==> src/rtl/bcd_scan_display_n.sv <==
// Binary-to-BCD converter and multiplexed common-anode 7-segment driver.
// A loaded binary value is converted by a shift-add-3 engine, one bit per
// clock. The finished result is latched for display. A prescaled scan
// counter cycles through the digits.
module bcd_scan_display_n #(
  parameter int DATA_W  = 8,
  parameter int DIGITS  = 4,
  parameter int CLK_DIV = 50000
) (
  input  logic                  clkNexys2,
  input  logic                  Reset,
  input  logic                  load,
  input  logic [DATA_W-1:0]     value,
  input  logic                  blank_lz,
  output logic                  busy,
  output logic                  ovf,
  output logic [4*DIGITS-1:0]   bcd_out,
  output logic [DIGITS-1:0]     anodoComun,
  output logic [7:0]            ledsDisplay
);

  localparam int ACC_W = 4 * (DIGITS + 1);
  localparam int CNT_W = $clog2(DATA_W + 1);
  localparam int PRE_W = $clog2(CLK_DIV);
  localparam int IDX_W = (DIGITS > 1) ? $clog2(DIGITS) : 1;

  typedef enum logic {IDLE, SHIFT} state_t;

  state_t              state, state_nxt;
  logic [DATA_W-1:0]   shreg, sh_nxt;
  logic [ACC_W-1:0]    acc, acc_adj, acc_nxt;
  logic [CNT_W-1:0]    cnt;
  logic                last;
  logic [PRE_W-1:0]    presc;
  logic [IDX_W-1:0]    idx;
  logic [DIGITS-1:0]   blank;
  logic [3:0]          cur;

  assign last = (cnt == CNT_W'(DATA_W - 1));

  // FSM state register
  always_ff @(posedge clkNexys2) begin
    if (Reset) state <= IDLE;
    else       state <= state_nxt;
  end

  // FSM next-state logic
  always_comb begin
    state_nxt = state;
    case (state)
      IDLE:    if (load) state_nxt = SHIFT;
      SHIFT:   if (last) state_nxt = IDLE;
      default: state_nxt = IDLE;
    endcase
  end

  // FSM outputs
  always_comb begin
    busy = (state == SHIFT);
  end

  // Add-3 correction on every accumulator nibble, then one-bit left shift
  always_comb begin
    acc_adj = '0;
    for (int unsigned i = 0; i < DIGITS + 1; i++) begin
      if (acc[4*i +: 4] >= 4'd5) acc_adj[4*i +: 4] = acc[4*i +: 4] + 4'd3;
      else                       acc_adj[4*i +: 4] = acc[4*i +: 4];
    end
    {acc_nxt, sh_nxt} = {acc_adj[ACC_W-2:0], shreg, 1'b0};
  end

  // Conversion datapath; result and overflow update only on the final shift
  always_ff @(posedge clkNexys2) begin
    if (Reset) begin
      shreg   <= '0;
      acc     <= '0;
      cnt     <= '0;
      bcd_out <= '0;
      ovf     <= 1'b0;
    end else begin
      case (state)
        IDLE: begin
          if (load) begin
            shreg <= value;
            acc   <= '0;
            cnt   <= '0;
          end
        end
        SHIFT: begin
          shreg <= sh_nxt;
          acc   <= acc_nxt;
          cnt   <= cnt + 1'b1;
          if (last) begin
            bcd_out <= acc_nxt[4*DIGITS-1:0];
            ovf     <= |acc_nxt[ACC_W-1 -: 4];
          end
        end
        default: ;
      endcase
    end
  end

  // Refresh prescaler and digit scan index
  always_ff @(posedge clkNexys2) begin
    if (Reset) begin
      presc <= '0;
      idx   <= '0;
    end else if (presc == PRE_W'(CLK_DIV - 1)) begin
      presc <= '0;
      idx   <= (idx == IDX_W'(DIGITS - 1)) ? '0 : idx + 1'b1;
    end else begin
      presc <= presc + 1'b1;
    end
  end

  // Leading-zero map: digits above the most significant nonzero digit
  always_comb begin
    logic seen;
    seen  = 1'b0;
    blank = '0;
    for (int unsigned j = 0; j < DIGITS; j++) begin
      if (bcd_out[4*(DIGITS-1-j) +: 4] != 4'd0) seen = 1'b1;
      blank[DIGITS-1-j] = !seen && (j != DIGITS - 1);
    end
  end

  // Anode select and segment pattern for the scanned digit
  always_comb begin
    anodoComun      = '1;
    anodoComun[idx] = 1'b0;
    cur             = bcd_out[4*int'(idx) +: 4];
    if (ovf) begin
      ledsDisplay = 8'hFD;
    end else if (blank_lz && blank[idx]) begin
      ledsDisplay = 8'hFF;
    end else begin
      case (cur)
        4'd0:    ledsDisplay = 8'h03;
        4'd1:    ledsDisplay = 8'h9F;
        4'd2:    ledsDisplay = 8'h25;
        4'd3:    ledsDisplay = 8'h0D;
        4'd4:    ledsDisplay = 8'h99;
        4'd5:    ledsDisplay = 8'h49;
        4'd6:    ledsDisplay = 8'h41;
        4'd7:    ledsDisplay = 8'h1F;
        4'd8:    ledsDisplay = 8'h01;
        4'd9:    ledsDisplay = 8'h09;
        default: ledsDisplay = 8'hFF;
      endcase
    end
  end

endmodule

==> config.mk <==
export PLATFORM = ihp-sg13g2
export DESIGN_NAME = bcd_scan_display_n
export DESIGN_NICKNAME = d
export VERILOG_FILES = /design/src/rtl/bcd_scan_display_n.sv
export SDC_FILE = /design/constraint.sdc
export NUM_CORES = 1
export LEC_CHECK = 0
export ABC_AREA = 1
export BUFFER_PORTS_ARGS = -buffer_cell sg13g2_buf_2
export CAP_MARGIN = 20
export CORE_UTILIZATION = 45
export CTS_CLUSTER_DIAMETER = 60
export CTS_CLUSTER_SIZE = 6
export DETAILED_ROUTE_END_ITERATION = 16
export PLACE_DENSITY = 0.62
export SLEW_MARGIN = 20
export SYNTH_ARGS = -nofsm -noshare
export SYNTH_HDL_FRONTEND = slang
export SYNTH_SLANG_ARGS = --single-unit
==> constraint.sdc <==
create_clock -name clkNexys2 -period 2.25 [get_ports clkNexys2]
set_input_delay 0.3375 -clock clkNexys2 [delete_from_list [all_inputs] [get_ports clkNexys2]]
set_output_delay 0.3375 -clock clkNexys2 [all_outputs]
set_load 0.01 [all_outputs]
---- Yosys cells after proc, flatten, opt, wreduce, memory -nomap -nowiden ----
Memories as Yosys holds them, arrays and structs flattened.
Index checks and enable logic that the tools add are counted.
cells by class
  multipliers ............................. 0
  eq/ne operators ......................... 4
  reduce and logical (&&, ||, !) cells .... 11
  multiplexer cells ....................... 24
  bitwise logic cells ..................... 2
  add/sub/neg operators ................... 8
  magnitude comparators ................... 7
  div/mod/pow operators ................... 0
  shifts and indexed selects .............. 1
operator list
  operator                                                               count
  20-bit one-hot mux with 2 select lines                                 1
  8-bit two-way mux                                                      3
  4-bit by 3-bit >= comparator with 1-bit output, second input constant  5
  20-bit two-way mux                                                     1
  4-bit two-way mux                                                      5
  16-bit by 1-bit adder with 16-bit output, second input constant        1
  4-bit by 2-bit adder with 4-bit output, second input constant          4
  16-bit equality test, second input constant                            1
  8-bit one-hot mux with 2 select lines                                  1
  16-bit by 5-bit variable part select with 4-bit output                 1
  4-bit nonzero test                                                     3
  4-bit one-hot mux with 2 select lines                                  1
  1-bit two-way mux                                                      7
  4-bit by 1-bit adder with 4-bit output, second input constant          1
  4-bit by 3-bit equality test with 1-bit output, second input constant  1
  4-bit NOT                                                              1
  4-bit OR reduction                                                     1
  3-bit by 2-bit adder with 3-bit output, second input constant          1
  1-bit zero test                                                        3
  2-bit by 3-bit < comparator with 1-bit output, second input constant   1
  3-bit two-way mux                                                      1
  2-bit by 1-bit adder with 2-bit output, second input constant          1
  1-bit binary-select mux with 2-bit select                              1
  1-bit demux with 2-bit select                                          1
  other kinds (9)                                                        10
word-level totals
  bits of input ports ..................... 12
  bits in registers ....................... 68
  ROM bits ................................ 112
  RAM bits ................................ 0
  latch bits .............................. 0
  output and inout bits ................... 30
  word-level logic and storage cells ...... 66
  memories ................................ 1
memory list
  name             words  width  rd ports  clocked after Yosys merged registers in  wr ports  line  RTL
  (no name shown)  16     7      1         0                                        0         137   case (cur)

---- Logic depth before layout (Yosys ltp) ----
Gate-level depths: netlist of run 1.
  depth in word-level cells ............... 10
  depth in mapped cells ................... 10
  mapped depth without buffers ............ 10

---- Worst setup path after synthesis of run 1 ----
OpenSTA, ideal clock, no wires.
  path type ............................... reg2out
  start ................................... reg idx[1]
  end ..................................... out ledsDisplay[4]
  required time ........................... 1.913 ns
  stages on the path, launching flop included .. 10
  arrival ................................. 1.191 ns
  slack ................................... 0.722 ns
  path through ............................ dfrbpq_1 > nand2_1 > inv_1 > a22oi_1 > nor2b_1 > inv_1 > nor2_1 > nor2_1 > nor3_1 > nand3_1
on the way
  word-level cells in the longest chain between the ends .. 5
RTL lines
  what                                                            line  RTL
  start, declared                                                 35    logic [IDX_W-1:0] idx;
  start signal, assigned                                          110   idx <= (idx == IDX_W'(DIGITS - 1)) ? '0 : idx + 1'b1;
  branches (longest 3 deep; another with memory read 16 x 7 bit)  -
  8-bit two-way mux *                                             134   end else if (blank_lz && blank[idx]) begin
  8-bit two-way mux *                                             132   if (ovf) begin
  end, declared                                                   19    output logic [7:0] ledsDisplay
Every way passes the cells marked *. The select of a mux whose other input is x is not followed.

---- Worst setup path in the final report of run 1 ----
Ends and elaborated chain as after synthesis.

==> results.md, run 1 <==
- Largest net degree at the start of global routing: 17
- Final setup TNS: 0 ns
- Area contributors post-synth: dfrbpq_1 (53%), nor2_1 (6.6%), o21ai_1 (6.4%), nand2_1 (6.1%), inv_1 (5.3%)
- Final ANT Viol Nets: 0
- Most instantiated cells after synthesis: dfrbpq_1 (68), inv_1 (62), nor2_1 (58), nand2_1 (53), o21ai_1 (45)
- Leak Pwr: around 420 nW
- Synth cell types: 27
- Unrepaired setup endpoints after global routing: no
- Clock period minus worst slack: 1.98 ns
- RR Startpoint: presc[2]$_SDFF_PP0_
- Least-Margin Pin Slew: roughly 0.27 ns
- Status: finished, violations left
- DP Wirelength: 8430 microns
- Hold path startpoint: Reset
- Failing checks: max-fanout violations
- Core ar.: roughly 0.014 sq mm
- Via count: 3,047
- Worst clock skew: 0.00468 ns
- CP max FO: 6
- Ant. Diodes: 0
- Initial Util: 0.458
- # fillers: between 700 and 800
- Total CTS buffers: 17
- CTS sink cnt: 68
- Clock transition at the registers of the reported paths: ~0.03 ns
- Gr usage total: 0.0665
- Max Transition Viols Final: 0
- Fin crit share: 0.879
- Gp weighted congestion: 0.464
- Mapped Area: about 0.0063 sq mm
- TAP cells: 0
- F_max: 0.505 GHz
- Kind of critical path: reg -> out
- Synth Instances: 431
- Synthesized area per cell: 14.7 sq um
- YS warnings: 1
- CP arrival: 1.64 ns
- Worst Hold Class: in -> reg
- Drc violations: 0
- Most used flip-flop cell after synthesis: dfrbpq_1
- Pwr dens: 345 mW/mm^2
- Share of layout cells above drive strength 1: 0.118
- Finish-stage setup viols: 0
- Number of global-route vias before repair: 3,170
- Ports: 42
- Hold WS: 0.190 ns
- Yosys top cell area share: 0.526
- Final hold violations: 0
- Most common cell in the netlist: dfrbpq_1
- Yosys reg bits: 68
- Seq. cell area: 0.00333 sq mm
- DR pass1 iterations: 4
- Worst setup EP type: output pin
- Vias per Instance: 5.36
- Grt ovf: 0
- Die Wd: 154 microns
- Top cell type by total area after synthesis: dfrbpq_1
- Routed WL per cell: 19.0 microns
- Critical path startpoint category: flip-flop
- CTS tree: built
- Max-fanout violation count: 1
- Post-CTS Setup Bufs: 0
- Die height: 154 microns
- DR iter-0 viols: 134
- Max-Slew Margin vs Limit: 0.893
- H-tree depth: 4
- Final WL: 10,800 microns
- Worst skew pair latency: 0.33 ns
- First-pass GRT wire length: approximately 18,000 microns
- Clock root buffer: buf_4
- IO buf count: 40
- Initial antenna violation count: 0
- Row cnt: 31
- Area taken by multi-input logic gates: 0.00255 sq mm
- Area grow syn2layout: 21.0%
- Sequential-to-total area share from yosys stat: 0.526
- Die area: 0.0236 sq mm
- IR drop worst, VDD: 0.00473 V
- Final nets: around 570
- CTS Buffer Depth: 2
- Worst Path Required: 1.91 ns
- Maxcap violations: 0
- Worst Setup SP: idx[1]$_SDFFE_PP0P_
-- report_power, final --
group	internal, mW	switching [mW]
combinational	0.0208	0.0546
sequential	1.66	0.00912
clock	0.551	0.348
-- area by class of cell --
type / instances / share of cell area
Sequential cell: 68 / 0.435
Multi-Input combinational cell: 285 / 0.332
Tie cell: 69 / 0.0653
Timing Repair Buffer: 55 / 0.0616
Clock buffer: 17 / 0.0511
Inverter: 63 / 0.0466
Clock inverter: 12 / 0.00852
-- cell families after synthesis --
kind of cell	share of synthesized area
XOR/XNOR	0.0229
flip-flops	0.526
AO/OA/AOI/OAI	0.137
buffers and inverters	0.0725
other	0.00115
AND/OR/NAND/NOR	0.240
-- registers in the layout, indices dropped and copies added, names as in the netlist --
name and flops:
bcd_out 16, presc 16, cnt 4, busy 1
acc 20, ovf 1, shreg 8, idx 2
-- metrics by stage --
step           area (sq um)   util  worst slack (ns)  power, mW  cells
5_1_grt                7660  0.554            0.0193       2.73    569
3_5_place_dp           7200  0.520             0.497       1.76    540
6_report               7660  0.554             0.271       2.64    569
4_1_cts                7650  0.553             0.118       2.66    569
3_3_place_gp           7200  0.520             0.578       1.76    540
2_1_floorplan          6830      -             0.722       1.73    499
-- per-layer routing --
layer,wire length (microns),GRT usage
Metal5,0,0
Metal4,222,0.000389
Metal3,4850,0.108
Metal2,5730,0.164
-- placed cells by master (no fill, tap or decap), drive strengths merged --
master / synthesis / final
nand4: 6 / 6
a21oi: 24 / 24
tiehi: 1 / 69
xnor2: 9 / 9
buf: 14 / 72
nand2b: 9 / 9
nor2: 58 / 58
a221oi: 1 / 1
dfrbpq: 68 / 68
a22oi: 20 / 20
nand3b: 1 / 1
nor4: 3 / 3
o21ai: 45 / 45
nand3: 8 / 8
nand2: 55 / 55
a21o: 1 / 1
and2: 1 / 1
xor2: 1 / 1
nor3: 39 / 39
inv: 63 / 75
nor2b: 4 / 4
-- path summary, 6_finish.rpt --
check / to / slack, ns / cells past startpoint
setup / recovery: ledsDisplay[4] / 0.27 / 10
hold / removal: presc[3]$_SDFF_PP0_ / 0.19 / 2
setup reg to reg: presc[15]$_SDFF_PP0_ / 0.75 / 9
hold reg to reg: presc[0]$_SDFF_PP0_ / 0.29 / 1
-- critical path, cell delays in order, from the launching register on --
cell	delay (ns)
dfrbpq_1	0.21
nand2_1	0.10
inv_1	0.09
a22oi_1	0.08
nor2b_1	0.16
inv_1	0.10
nor2_1	0.12
nor2_1	0.07
nor3_2	0.16
nand3_1	0.12
buf_2	0.11
-- repair_timing --
action,in CTS,in global routing
hold buffers,0,0
hold endpoints to repair,0,0
resized for setup,0,2
endpoints found under the setup margin,0,6
(Power assumes the default switching activity.)
==> inputs of run 2 (changes only) <==
Settings changed: ABC_AREA 1 to unset.
==> run 2 against run 1 <==
The flow still finishes with violations (max-fanout violations). Final cell count rose by 2.3%. Sequential share of layout area is 2.3 points lower. Die area up 7.2%. Maximum frequency is 1.1% higher. Total power is essentially flat. Via count is 3.4% higher. First-iteration DRC count rose by 16%. Critical endpoint unchanged.
==> results.md, run 2 <==
- Drc violations: 0
- Area taken by multi-input logic gates: 0.00313 sq mm
- Final WL: 11,300 microns
- DR pass1 iterations: 4
- H-tree depth: 4
- CTS sink cnt: ~70
- Largest Register: acc
- Die Wd: roughly 160 microns
- CP arrival: 1.62 ns
- Hold WS: 0.165 ns
- Initial antenna violation count: 0
- Synth Instances: 453
- Post-layout util: 0.540
- NetSw: 0.411 mW
- Worst setup EP type: output pin
- Routed WL per cell: 19.4 microns
- Ports: 42
- Max-Slew Margin vs Limit: 0.877
- Post-CTS Setup Bufs: 0
- YS warnings: 1
- Initial Util: 0.463
- Total Power: roughly 2.6 mW
- Reg2Reg Depth: 7
- Number of global-route vias before repair: 3,245
- Least-Margin Pin Slew: between 0.3 and 0.4 ns
- Kind of critical path: reg -> out
- CP Cell Sequence: buf_1, mux4_1, nor2_1, nor2_1, a21oi_1, nand3b_1, buf_2
- Leak Pwr: between 400 and 500 nW
- Setup crit end: ledsDisplay[4]
- Reg power frac: 0.629
- Sequential-to-total area share from yosys stat: 0.481
- Largest net degree at the start of global routing: 17
- Comb power frac: 0.031
- Final hold violations: 0
- Top cell type by total area after synthesis: dfrbpq_1
- DR iter-0 viols: approximately 160
- Total CTS buffers: 17
- Grt ovf: 0
- Synth cell types: 33
- Crit path top cell by count: nor2_1
- Hold-fix buffers, CTS: 0
- IO buf count: 40
- Share of layout cells above drive strength 1: 0.108
- FF-to-FF setup slack: 0.91 ns
- Buf+Inv Stages, Crit Path: 2
- Worst Setup SP: idx[0]$_SDFFE_PP0P_
- DP Wirelength: 8560 microns
- Row cnt: 32
- Clock period minus worst slack: 1.96 ns
- Via count: 3,152
- Critical path startpoint category: flip-flop
- Placed inst area: 0.00764 sq mm
- Crit-path max cell delay: 0.37 ns
- Most common cell in the netlist: nor2_1
- RR Startpoint: presc[0]$_SDFF_PP0_
- Synthesized area per cell: 15.3 sq um
- Gp weighted congestion: 0.492
- Final Instance Area: approximately 0.0081 sq mm
- Area grow syn2layout: 16.8%
- CTS tree: built
- Clock transition at the registers of the reported paths: 0.03 ns
- Clock Power Share: 0.340
- Unrepaired setup endpoints after global routing: no
- Yosys reg bits: 68
- CTS Buffer Depth: 2
- Final ANT Viol Nets: 0
- Core ar.: 0.0150 sq mm
- IR drop worst, VDD: 0.00465 V
- Most frequent cells in the layout: nor2_1 (80), tiehi (69), dfrbpq_1 (68)
- Final setup TNS: 0 ns
- Most common cell after layout, fill and taps aside: nor2_1
- Status: finished, violations left
- Seq. cell area: 0.00333 sq mm
- Max Transition Viols Final: 0
- Die height: 159 microns
- Cell family with most CP delay: multiplexers
- Max reg flops: 20
- Finish-stage setup viols: 0
- Area contributors post-synth: dfrbpq_1 (48%), nor2_1 (8.4%), a21oi_1 (6.4%), nand2_1 (5.3%), nor3_1 (5.0%)
- Most used flip-flop cell after synthesis: dfrbpq_1
- Most instantiated cells after synthesis: nor2_1 (80), dfrbpq_1 (68), nand2_1 (51), a21oi_1 (49), nor3_1 (38)
- Critical path depth in cells: 7
- Die area: 0.0253 sq mm
- Max-fanout violation count: 1
- Fin crit share: 0.870
- Switching share of power: 0.155
- Vias per Instance: 5.42
- Pwr dens: 326 mW/mm^2
- Gr usage total: 0.0625
- Mapped Area: 0.00693 sq mm
- Final nets: 584
- Yosys top cell area share: 0.481
- Clock root buffer: buf_4
- CP max FO: 8
- First-pass GRT wire length: between 15,000 and 20,000 microns
- Worst Hold Class: in -> reg
- Worst clock skew: 0.00583 ns
- Worst Path Required: 1.91 ns
- Cells resized by post-CTS repair: 0
- Max stage delay cell, worst path: mux4_1
- TAP cells: 0
- Int Power: 2.23 mW
- Ant. Diodes: 0
- F_max: slightly above 0.5 GHz
- # fillers: 880
- Failing checks: max-fanout violations
- Worst skew pair latency: ~0.33 ns
- Biggest regs: acc (20), bcd_out (16), presc (16)
- Maxcap violations: 0
- Worst R2R End: presc[8]$_SDFF_PP0_
## run 2: changes by cell type after synthesis, moves of 4 or more
cell	delta
nor2_1	+22
xor2_1	+10
buf_8	+4
a22oi_1	-17
buf_1	+12
nor2b_1	+4
mux2_1	+8
o21ai_1	-21
inv_1	-41
mux4_1	+4
a21oi_1	+25
## run 2: how the worst min path moves through the flow
stage	start	endpoint	slack [ns]	depth (start not counted)
floorplan	shreg[0]$_SDFFE_PP0P_	shreg[1]$_SDFFE_PP0P_	0.27	2
global placement	shreg[0]$_SDFFE_PP0P_	shreg[1]$_SDFFE_PP0P_	0.28	2
detailed placement	shreg[0]$_SDFFE_PP0P_	shreg[1]$_SDFFE_PP0P_	0.28	2
CTS	Reset	idx[0]$_SDFFE_PP0P_	0.15	2
global route	Reset	idx[0]$_SDFFE_PP0P_	0.14	2
finish	Reset	idx[0]$_SDFFE_PP0P_	0.16	2
## run 2: layer usage
layer	vias to the layer above	part of all wire	wire length (microns)	GRT usage
Metal4	0	0.010	117	0
Metal2	1371	0.54	6050	0.152
Metal3	32	0.45	5100	0.104
Metal1	1749	-	-	-
Metal5	-	0	0	0
## run 2: final cells by class
type,instances,share of cell area
clock buffers,17,0.0484
clock inverters,12,0.00807
inverters,21,0.0141
multi-input cells,328,0.387
flip-flops and latches,68,0.412
tie cells,69,0.0619
repair buffers,67,0.0690
## run 2: worst register-to-register path, delay by kind of cell (launching register included)
family,cells,stage delay [ns]
buffers and inverters,2,0.35
and+or+nand+nor,5,0.65
DFF,1,0.22
## run 2: kinds of logic (layout without fill, tap and decap cells)
| family | Yosys count | in the layout | synth area share |
|---|---|---|---|
| simple gates | 214 | 214 | 0.255 |
| flops | 68 | 68 | 0.481 |
| mux | 12 | 12 | 0.0429 |
| other cells | 1 | 69 | 0.00105 |
| buf+inv | 56 | 117 | 0.0665 |
| compound gates | 80 | 80 | 0.108 |
| xor+xnor | 22 | 22 | 0.0461 |
## run 2: power by group through the flow
stage                     logic [mW]  registers (mW)  clock network [mW]
after global routing          0.0925            1.66               0.976
after global placement        0.0796            1.68                   0
final                         0.0811            1.66               0.899
after detailed placement      0.0799            1.68                   0
after floorplan               0.0637            1.68                   0
after CTS                     0.0804            1.66               0.922
## run 2: metrics by stage
step	setup WS (ns)	cells
detailed placement	0.636	553
CTS	0.272	582
global route	0.142	582
floorplan	0.964	521
global placement	0.665	553
finish	0.294	582
